<file path="src/rtl/data_io32_pkg.sv">
// ---------------------------------------------------------------------------
// data_io32_pkg
// Shared definitions for the 32-bit word <-> 256-bit block I/O stages
// (data_in32 on the input side, the 8x32 output stage on the other side).
//   WORD_W  : width of one serial word
//   N_WORDS : words per block
//   BLK_W   : assembled block width
//   blk_state_e : block state, FILL (collecting words) / FULL (block presented)
// ---------------------------------------------------------------------------
package data_io32_pkg;

  localparam int WORD_W  = 32;
  localparam int N_WORDS = 8;
  localparam int BLK_W   = 256;

  typedef enum logic {
    FILL = 1'b0,
    FULL = 1'b1
  } blk_state_e;

endpackage

</file>
<file path="src/rtl/data_in32.sv">
// ---------------------------------------------------------------------------
// data_in32
// Serial-to-parallel input stage: collects WORD_W-bit words into one
// WORD_W*N_WORDS block and hands it to the core over valid/ready.
// A block may be closed early with di_last; slots above the last word are
// zeroed at close and the real word count is reported in pdo_words.
//
// Ports
//   CLK       in   system clock, rising edge
//   rst       in   synchronous active-high reset
//   DI        in   input word
//   di_valid  in   DI holds a valid word
//   di_last   in   (with di_valid) this word closes the block
//   di_ready  out  a word can be accepted this cycle (registered)
//   flush     in   discard a partially filled block (ignored while FULL)
//   PDO       out  assembled block, word k at PDO[WORD_W*k +: WORD_W]
//   pdo_words out  number of real words in PDO (1..N_WORDS)
//   pdo_valid out  PDO/pdo_words valid (registered)
//   pdo_ready in   core accepts the block
// ---------------------------------------------------------------------------
module data_in32 #(
  parameter int WORD_W  = data_io32_pkg::WORD_W,
  parameter int N_WORDS = data_io32_pkg::N_WORDS
) (
  input  logic                          CLK,
  input  logic                          rst,
  input  logic [WORD_W-1:0]             DI,
  input  logic                          di_valid,
  input  logic                          di_last,
  output logic                          di_ready,
  input  logic                          flush,
  output logic [WORD_W*N_WORDS-1:0]     PDO,
  output logic [$clog2(N_WORDS+1)-1:0]  pdo_words,
  output logic                          pdo_valid,
  input  logic                          pdo_ready
);

  import data_io32_pkg::*;

  localparam int CNT_W   = $clog2(N_WORDS);
  localparam int WORDS_W = $clog2(N_WORDS+1);
  localparam int PDO_W   = WORD_W*N_WORDS;

  blk_state_e            state_q, state_d;
  logic [CNT_W-1:0]      cnt_q, cnt_d;
  logic [PDO_W-1:0]      pdo_q, pdo_d;
  logic [WORDS_W-1:0]    words_q, words_d;
  logic                  di_ready_q, di_ready_d;
  logic                  pdo_valid_q, pdo_valid_d;
  logic [PDO_W-1:0]      pad_mask;

  // Slots strictly above the current write slot; cleared when a block closes.
  generate
    for (genvar gi = 0; gi < N_WORDS; gi++) begin : g_pad
      assign pad_mask[gi*WORD_W +: WORD_W] =
        (CNT_W'(gi) > cnt_q) ? {WORD_W{1'b1}} : {WORD_W{1'b0}};
    end
  endgenerate

  always_comb begin
    state_d = state_q;
    cnt_d   = cnt_q;
    pdo_d   = pdo_q;
    words_d = words_q;
    case (state_q)
      FILL: begin
        if (flush) begin
          // flush wins over a word presented in the same cycle
          cnt_d = '0;
        end else if (di_valid && di_ready_q) begin
          pdo_d[int'(cnt_q)*WORD_W +: WORD_W] = DI;
          cnt_d = cnt_q + CNT_W'(1);
          if (di_last || (cnt_q == CNT_W'(N_WORDS-1))) begin
            pdo_d   = pdo_d & ~pad_mask;
            words_d = WORDS_W'(cnt_q) + WORDS_W'(1);
            state_d = FULL;
          end
        end
      end
      FULL: begin
        // flush is deliberately not looked at here: a presented block stays
        if (pdo_valid_q && pdo_ready) begin
          state_d = FILL;
          cnt_d   = '0;
        end
      end
      default: state_d = FILL;
    endcase
    // Handshake flags are registered copies of the next state, so neither
    // output has a combinational path from any input.
    di_ready_d  = (state_d == FILL);
    pdo_valid_d = (state_d == FULL);
  end

  always_ff @(posedge CLK) begin
    if (rst) begin
      state_q     <= FILL;
      cnt_q       <= '0;
      pdo_q       <= '0;
      words_q     <= '0;
      di_ready_q  <= 1'b0;
      pdo_valid_q <= 1'b0;
    end else begin
      state_q     <= state_d;
      cnt_q       <= cnt_d;
      pdo_q       <= pdo_d;
      words_q     <= words_d;
      di_ready_q  <= di_ready_d;
      pdo_valid_q <= pdo_valid_d;
    end
  end

  assign di_ready  = di_ready_q;
  assign pdo_valid = pdo_valid_q;
  assign PDO       = pdo_q;
  assign pdo_words = words_q;

endmodule
</file>
<file path="config.mk">
export PLATFORM = asap7
export DESIGN_NAME = data_in32
export DESIGN_NICKNAME = d
export VERILOG_FILES = /design/src/rtl/data_io32_pkg.sv /design/src/rtl/data_in32.sv
export SDC_FILE = /design/constraint.sdc
export NUM_CORES = 1
export LEC_CHECK = 0
export BUFFER_PORTS_ARGS = -buffer_cell BUFx2_ASAP7_75t_R
export CAP_MARGIN = 25
export CORE_MARGIN = 1.5
export CORE_UTILIZATION = 35
export CORNER = BC
export CTS_CLUSTER_SIZE = 40
export DETAILED_ROUTE_END_ITERATION = 10
export PLACE_DENSITY = 0.67
export SYNTH_ARGS = -nofsm -noshare
export SYNTH_HDL_FRONTEND = slang
export SYNTH_SLANG_ARGS = --single-unit
</file>
<file path="constraint.sdc">
# times in ps, capacitances in fF
create_clock -name CLK -period 185 [get_ports CLK]
set_input_delay 27.75 -clock CLK [delete_from_list [all_inputs] [get_ports CLK]]
set_output_delay 27.75 -clock CLK [all_outputs]
set_load 1 [all_outputs]
</file>
## Word level (Yosys, flattened, before mapping)

Index checks and enable logic that the tools add are counted.

| cells by class | value |
|---|---|
| shift-type cells | 2 |
| order comparisons | 7 |
| add/sub/neg operators | 3 |
| reductions and logical operators | 6 |
| muxes and demuxes | 18 |
| equal/unequal tests | 3 |
| bitwise gates (word level) | 5 |

Operator list:

| operator | number |
|---|---|
| 256-bit AND | 1 |
| 256-bit bitwise mux | 1 |
| 256-bit two-way mux | 1 |
| 256-bit inverter | 1 |
| 32-bit by 33-bit variable shift with 256-bit output (first input constant) | 1 |
| 32-bit by 33-bit variable part select with 256-bit output | 1 |
| 32-bit two-way mux | 7 |
| 8-bit negator with 33-bit output | 1 |
| 3-bit greater-than comparator (first input constant) | 4 |
| 3-bit two-way mux | 3 |
| 2-bit by 3-bit greater-than comparator with 1-bit output (first input constant) | 2 |
| 3-bit case mux with 2 select lines | 1 |
| 3-bit by 1-bit adder with 4-bit output (second input constant) | 1 |
| 1-bit two-way mux | 4 |
| 4-bit AND reduction | 1 |
| 3-bit by 1-bit adder with 3-bit output (second input constant) | 1 |
| 3-bit == test (second input constant) | 1 |
| 1-bit by 3-bit greater-than comparator with 1-bit output (first input constant) | 1 |
| 3-bit != test (second input constant) | 1 |
| 1-bit inverter | 3 |
| 3-bit AND reduction | 1 |
| 1-bit logical AND | 2 |
| 2-bit by 1-bit != test with 1-bit output (second input constant) | 1 |
| 1-bit case mux with 2 select lines | 1 |
| 2 further kinds | 2 |

| word-level totals | value |
|---|---|
| input port bits | 38 |
| register bits after elaboration | 265 |
| output and inout bits | 262 |

## Longest topological paths before layout

Gate-level depths: netlist of run 1.

| logic depth | value |
|---|---|
| depth after elaboration | 7 |
| depth in mapped cells | 7 |
| depth with buffers taken out | 4 |

## Least setup slack after synthesis of run 1

Ideal clock, no wire load.

| timing path | value |
|---|---|
| path type | register to register |
| start | register di_ready_q (netlist: di_ready) |
| end | register pdo_q[14] (netlist: PDO[14]) |
| data required time | 169.8 ps |
| period minus slack after synthesis | 179.6 ps |
| path buffers | 3 |
| stages on the path, launching flop included | 8 |
| path slack | 5.4 ps |
| arrival time | 164.4 ps |
| path through | DFFHQNx1 INVx2 AND4x1 BUFx3 BUFx6f BUFx2 AO21x1 OA211x2 |

| between the ends | value |
|---|---|
| longest elaborated chain between the ends | 2 |

RTL lines:

| what | line | text |
|---|---|---|
| start, declared | data_in32.sv:48 | `logic di_ready_q, di_ready_d;` |
| start signal, assigned | data_in32.sv:108 | `di_ready_q <= di_ready_d;` |
| 1-bit logical AND | data_in32.sv:70 | `end else if (di_valid && di_ready_q) begin` |
| 3-bit AND reduction (no line) | -- |  |
| end signal, assigned | data_in32.sv:106 | `pdo_q <= pdo_d;` |
| end, declared | data_in32.sv:46 | `logic [PDO_W-1:0] pdo_q, pdo_d;` |

No other way between the ends.
A chain may end at the register's enable or synchronous reset.

## Worst setup path after layout of run 1

| timing path | value |
|---|---|
| start | register cnt_q[0] |
| end | register pdo_q[107] (netlist: PDO[107]) |

| between the ends | value |
|---|---|
| longest elaborated chain between the ends | 5 |

RTL lines:

| what | line | text |
|---|---|---|
| start, declared | data_in32.sv:45 | `logic [CNT_W-1:0] cnt_q, cnt_d;` |
| start signal, assigned | data_in32.sv:105 | `cnt_q <= cnt_d;` |
| 8-bit negator with 33-bit output / 2-bit by 3-bit greater-than comparator with 1-bit output (equally long branches) | data_in32.sv:71, data_in32.sv:56 |  |
| 32-bit by 33-bit variable part select with 256-bit output (tied with other cells) | data_in32.sv:71 | `pdo_d[int'(cnt_q)*WORD_W +: WORD_W] = DI;` |
| 256-bit bitwise mux / 256-bit inverter (equally long branches) | data_in32.sv:71, data_in32.sv:74 |  |
| 256-bit AND | data_in32.sv:74 | `pdo_d = pdo_d & ~pad_mask;` |
| 256-bit two-way mux (*) | data_in32.sv:73 | `if (di_last \|\| (cnt_q == CNT_W'(N_WORDS-1))) begin` |

Mark *: on every way between the ends. The rest lies on a longest branch, timed or not.

==> results.json, run 1 <==
{
  "cpMaxStageDelayCell": "DFFHQNx1",
  "final_cell_mix": "BUFx2 (417), INVx1 (267), DFFHQNx1 (265)",
  "syn_nets": 1208,
  "violations": "negative setup slack",
  "ant_nets": 0,
  "r2r_cells": 5,
  "io_pins": 300,
  "grt_pass1_vias": 11630,
  "numCtsBuffers": 31,
  "path_cells": "BUFx3, NOR2x2, BUFx24, AND3x1, OA21x2",
  "power_frac_clock": 0.423,
  "clk_latency_ps": 79,
  "grt_max_degree": 66,
  "seq_power_share": 0.485,
  "place_ws_ps": -6.052,
  "ys_ff_latch": 265,
  "setup_ws_ps": -11.51,
  "tightest_slew_ps": 151.2,
  "cp_slowest_stage_delay_ps": 43,
  "clk_pin_slew_ps": 13,
  "swShare": 0.2269,
  "vias": 12730,
  "track_usage": 0.09237,
  "total_power_uw": 4516,
  "clockBufferDepth": 3,
  "fin_skew_ps": 6.740,
  "min_period_over_period": 1.062,
  "vias_per_cell": 7.039,
  "finalCriticalPeriod_ps": 196.5,
  "startpoint_type": "register",
  "routed_wl_um": 4762,
  "die_height_um": 24.15,
  "relSlewSlack": 0.5275,
  "die_x_um": 24.15,
  "syn_avg_cell_area_um2": 0.1338,
  "num_rows": 77,
  "setup_violations": 117,
  "final_common_cell": "BUFx2",
  "power_leakage_uw": 0.1441,
  "maxCapViolCount": 0,
  "dr.pass1.iters": 4,
  "grt_setup_unrepaired": "true",
  "syn_inst": 1170,
  "pwr-share-comb": 0.091,
  "globalRouteOverflowTotal": 0,
  "critical-path-top-delay-family": "flip-flops",
  "coreArea_um2": 439.0,
  "cts_tree": "done",
  "grt_pass1_wl_um": 6887,
  "max-vdd-ir-drop_mv": 7.142,
  "syn_to_final_growth_pct": 32.08,
  "worst-path-buf-inv": 2,
  "hold_viol_final": 0,
  "place_hpwl_um": 3388,
  "hold_path_class": "in2reg",
  "clock-sinks": 265,
  "gp_congestion": 0.5497,
  "worst_ep_arrival_time_ps": 268,
  "drive_above_1_share": 0.4704,
  "powerDensity_nw_per_um2": 21850,
  "cp.depth": 5,
  "yosys_warnings": 1,
  "p_int_uw": 3492,
  "first_iter_violations": 343,
  "initial_core_util": 0.3565,
  "ys_seq_area_frac": 0.4938,
  "cts-htree-levels": 1,
  "path_max_fanout": 65,
  "wl_per_cell_um": 2.634,
  "num-fill-cells": 2090,
  "nNetsFinal": 1668,
  "crit_type": "reg2reg",
  "holdPathStages": 4,
  "finalMaxSlewViolations": 0,
  "diodes": 0,
  "die_area_um2": 583.0,
  "netlist-cell-type-count": 30,
  "power.switching_uw": 1025,
  "status": "finished with violations",
  "drc_errors": 0,
  "syn_area_um2": 156.5,
  "clock.fmax_ghz": 5.089,
  "end_kind": "register",
  "port-buffer-count": 299,
  "root_buffer": "BUFx4",
  "required_ps": 256
}
[kinds of logic (layout without fill, tap and decap cells)]
| family | count (synthesis) | count (layout) | share of synthesized area |
|---|---|---|---|
| and+or+nand+nor | 123 | 123 | 0.07220 |
| DFF | 265 | 265 | 0.4938 |
| buffers and inverters | 370 | 854 | 0.1309 |
| xor gates and xnor gates | 1 | 1 | 0.001025 |
| AOI/OAI and AO/OA | 411 | 411 | 0.3021 |
[through the flow]
| stage | area [um^2] | hold WS, ps | utilization | cells | TNS (ps) |
|---|---|---|---|---|---|
| floorplan | 156.5 | 34.35 | - | 1170 | 0 |
| global placement | 184.4 | 35.20 | 0.4202 | 1610 | -48.65 |
| detailed placement | 184.4 | 35.35 | 0.4202 | 1610 | -80.68 |
| CTS | 201.6 | 0.1118 | 0.4593 | 1774 | -203.3 |
| global route | 206.7 | 1.186 | 0.4709 | 1808 | -1084 |
| finish | 206.7 | 5.711 | 0.4709 | 1808 | -570.8 |
[power groups by stage]
stage / clock network, uW / logic [uW] / registers (uW)
finish: 1910 / 412 / 2190
global route: 2000 / 431 / 2190
CTS: 1930 / 383 / 2190
detailed placement: 0 / 329 / 2260
global placement: 0 / 328 / 2260
floorplan: 0 / 213 / 2260
[registers in the layout, indices dropped and copies added (netlist names)]
signal	flops
di_ready	1
pdo_words	4
cnt_q	3
pdo_valid	1
PDO	256
[worst paths after layout]
path,start,to,slack (ps)
min reg2reg,PDO[62],PDO[62],36
max,cnt_q[0],PDO[107],-12
min,DI[30],PDO[94],6
max reg2reg,cnt_q[0],PDO[107],-12
[cell usage after synthesis]
library cell / number / area share
AO221x1: 1 / 0.00093
OR5x1: 1 / 0.00075
BUFx12f: 3 / 0.0050
AO32x1: 33 / 0.025
OR2x2: 3 / 0.0017
AND5x2: 2 / 0.0037
NAND2x2: 1 / 0.00093
AND2x2: 37 / 0.021
AND3x1: 36 / 0.020
OAI22x1: 96 / 0.089
AOI211x1: 1 / 0.0011
NAND2x1: 35 / 0.020
OAI21x1: 3 / 0.0022
BUFx3: 13 / 0.0073
BUFx4f: 6 / 0.0045
AO21x1: 102 / 0.057
AND4x1: 1 / 0.00065
NOR2x1: 4 / 0.0022
BUFx2: 74 / 0.034
BUFx6f: 4 / 0.0037
XNOR2x2: 1 / 0.0010
OA21x2: 39 / 0.025
DFFHQNx1: 265 / 0.49
INVx5: 1 / 0.00065
OR3x1: 1 / 0.00056
INVx1: 268 / 0.075
OA211x2: 101 / 0.075
INVx2: 1 / 0.00037
AOI21x1: 35 / 0.026
OR4x1: 2 / 0.0013
[worst register-to-register path: stages, from the launching register on]
cell and delay, ps:
DFFHQNx1 43, BUFx3 17, NOR2x2 10, BUFx24 22
AND3x1 80, OA21x2 17
[per-layer routing]
layer / GRT usage / routed length (um) / vias up / share of wire
M1: - / - / 4811 / -
M2: 0.1999 / 1765 / 6841 / 0.37
M3: 0.1931 / 2285 / 865 / 0.48
M4: 0.03027 / 487 / 210 / 0.10
M5: 0.02584 / 224 / 0 / 0.047
M6: 0 / 0 / 0 / 0
M7: 0 / 0 / - / 0
[layout make-up]
type | count | area [um^2] | area share
clock buffers | 56 | 8.296 | 0.04013
clock inverters | 1 | 0.07290 | 0.0003527
inverters | 270 | 11.90 | 0.05755
multi-input cells | 535 | 59.08 | 0.2858
flip-flops and latches | 265 | 77.27 | 0.3738
well taps | 154 | 4.491 | 0.02172
repair buffers | 527 | 45.61 | 0.2206
[timing repair]
item,4_1_cts,5_1_grt
cloned,2,14
pin swaps,32,40
setup endpoints to repair,93,236
hold buffers,99,7
hold endpoints to repair,265,13
resized for setup,26,55
setup buffers,6,13
Note: power is estimated with default switching activity, not from simulation.
==> inputs of run 2 (changes only) <==
--- a/config.mk
+++ b/config.mk
@@ -8,11 +8,12 @@
 export BUFFER_PORTS_ARGS = -buffer_cell BUFx2_ASAP7_75t_R
 export CAP_MARGIN = 25
 export CORE_MARGIN = 1.5
-export CORE_UTILIZATION = 35
+export CORE_UTILIZATION = 48
 export CORNER = BC
 export CTS_CLUSTER_SIZE = 40
 export DETAILED_ROUTE_END_ITERATION = 10
-export PLACE_DENSITY = 0.67
+export MAX_ROUTING_LAYER = M5
+export PLACE_DENSITY = 0.84
 export SYNTH_ARGS = -nofsm -noshare
 export SYNTH_HDL_FRONTEND = slang
 export SYNTH_SLANG_ARGS = --single-unit
==> results.json, run 2 (synthesis results as in run 1) <==
{
  "status": "finished with violations",
  "violations": "negative setup slack",
  "cts-htree-levels": 1,
  "globalRouteOverflowTotal": 0,
  "crit_path_start": "pdo_valid",
  "reg2reg_to": "PDO[102]",
  "final_common_cell": "BUFx2",
  "grt_setup_unrepaired": "true",
  "vias_per_cell": 7.238,
  "clk_pin_slew_ps": 12,
  "ant_nets": 0,
  "wl_per_cell_um": 2.643,
  "tightest_slew_ps": 86.16,
  "fin_area_um2": 202.1,
  "io_pins": 300,
  "drive_above_1_share": 0.4595,
  "grt_pass1_vias": 11650,
  "cts_tree": "done",
  "worst_ep_arrival_time_ps": 265,
  "num_rows": 66,
  "finalNonFillerCells": 1751,
  "finalMaxSlewViolations": 0,
  "syn_to_final_growth_pct": 29.12,
  "die_height_um": 21.06,
  "power_leakage_uw": 0.1392,
  "finalCriticalPeriod_ps": 195.1,
  "ff_latch_area_um2": 77.30,
  "gp_congestion": 0.6528,
  "multiInputGateArea_um2": 59.14,
  "whs_ps": 6.185,
  "end_kind": "register",
  "setup_violations": 172,
  "rrSetupSlack_ps": -10,
  "hold_path_class": "in2reg",
  "vias": 12670,
  "place_hpwl_um": 3144,
  "clockBufferDepth": 3,
  "coreArea_um2": 321.4,
  "required_ps": 255,
  "die_area_um2": 443.4,
  "placed_area_um2": 183.1,
  "diodes": 0,
  "final_cell_mix": "BUFx2 (397), INVx1 (267), DFFHQNx1 (263)",
  "drc_errors": 0,
  "max-vdd-ir-drop_mv": 5.527,
  "worstReg2RegStart": "pdo_valid",
  "fin_skew_ps": 5.573,
  "path_max_fanout": 10,
  "first_iter_violations": 340,
  "fin_util": 0.6287,
  "r2r_cells": 8,
  "num-fill-cells": 1458,
  "grt_pass1_wl_um": 6622,
  "initial_core_util": 0.4869,
  "largest_register_ffs": 256,
  "clk_latency_ps": 75,
  "maxCapViolCount": 0,
  "nNetsFinal": 1641,
  "hold_viol_final": 0,
  "total_power_uw": 4293,
  "relSlewSlack": 0.7308,
  "cp-endpoint": "PDO[102]",
  "die_x_um": 21.06,
  "dp_cells": 1583,
  "numCtsBuffers": 30,
  "port-buffer-count": 299,
  "grt_max_degree": 65,
  "root_buffer": "BUFx4",
  "clock.fmax_ghz": 5.125,
  "clock-sinks": 265,
  "powerDensity_nw_per_um2": 21240,
  "min_period_over_period": 1.055,
  "track_usage": 0.1542,
  "crit_type": "reg2reg",
  "dr.pass1.iters": 6,
  "startpoint_type": "register",
  "routed_wl_um": 4628,
  "setup_ws_ps": -10.12
}
[run 2: metal layers]
| layer | share of wire | routed length, um | global-route usage |
|---|---|---|---|
| M2 | 0.33 | 1533 | 0.2448 |
| M3 | 0.51 | 2345 | 0.2616 |
| M4 | 0.12 | 535 | 0.03462 |
| M5 | 0.046 | 214 | 0.03147 |
| M6 | 0 | 0 | - |
| M7 | 0 | 0 | - |
[run 2: power breakdown]
| part | switching, uW | internal [uW] | total, uW |
|---|---|---|---|
| logic | 224 | 179 | 403 |
| clock network | 753 | 944 | 1700 |
| registers | 6.49 | 2190 | 2190 |
[run 2: final cells by class]
class	instances	area share
repair buffers	500	0.2117
well taps	132	0.01905
clock buffers	47	0.03485
clock inverters	1	0.0003608
inverters	270	0.05887
flip-flops and latches	265	0.3825
multi-input cells	536	0.2926
[run 2: timing repair]
item / in CTS / in global routing
pin swaps: 1 / 17
resized for setup: 14 / 58
endpoints found under the setup margin: 100 / 145
setup buffers: 0 / 10
cloned: 1 / 14
hold buffers: 95 / 0
hold endpoints to repair: 263 / 0
[run 2: worst max-delay path, cell delays in order, from the launching register on]
cell	delay, ps
DFFHQNx2	50
BUFx3	18
BUFx6f	13
AND5x2	26
BUFx6f	18
BUFx6f	18
BUFx6f	14
AOI21x1	7
OA21x2	19
[run 2: through the flow]
stage	setup TNS (ps)	setup WS [ps]
4_1_cts	-5.710	-5.567
2_1_floorplan	0	5.435
6_report	-554.8	-10.12
3_3_place_gp	-240.5	-5.836
5_1_grt	-1112	-10.58
3_5_place_dp	-411.3	-7.045
[run 2: worst min-delay path by stage]
stage                           to  cells after the start     start  slack, ps
final                      PDO[75]                      4    DI[11]          6
after global routing       PDO[88]                      4    DI[24]        0.5
after global placement    PDO[185]                      1  PDO[185]         35
after floorplan            PDO[38]                      1   PDO[38]         34
after CTS                 PDO[155]                      4    DI[27]          3
after detailed placement  PDO[219]                      1  PDO[219]         35
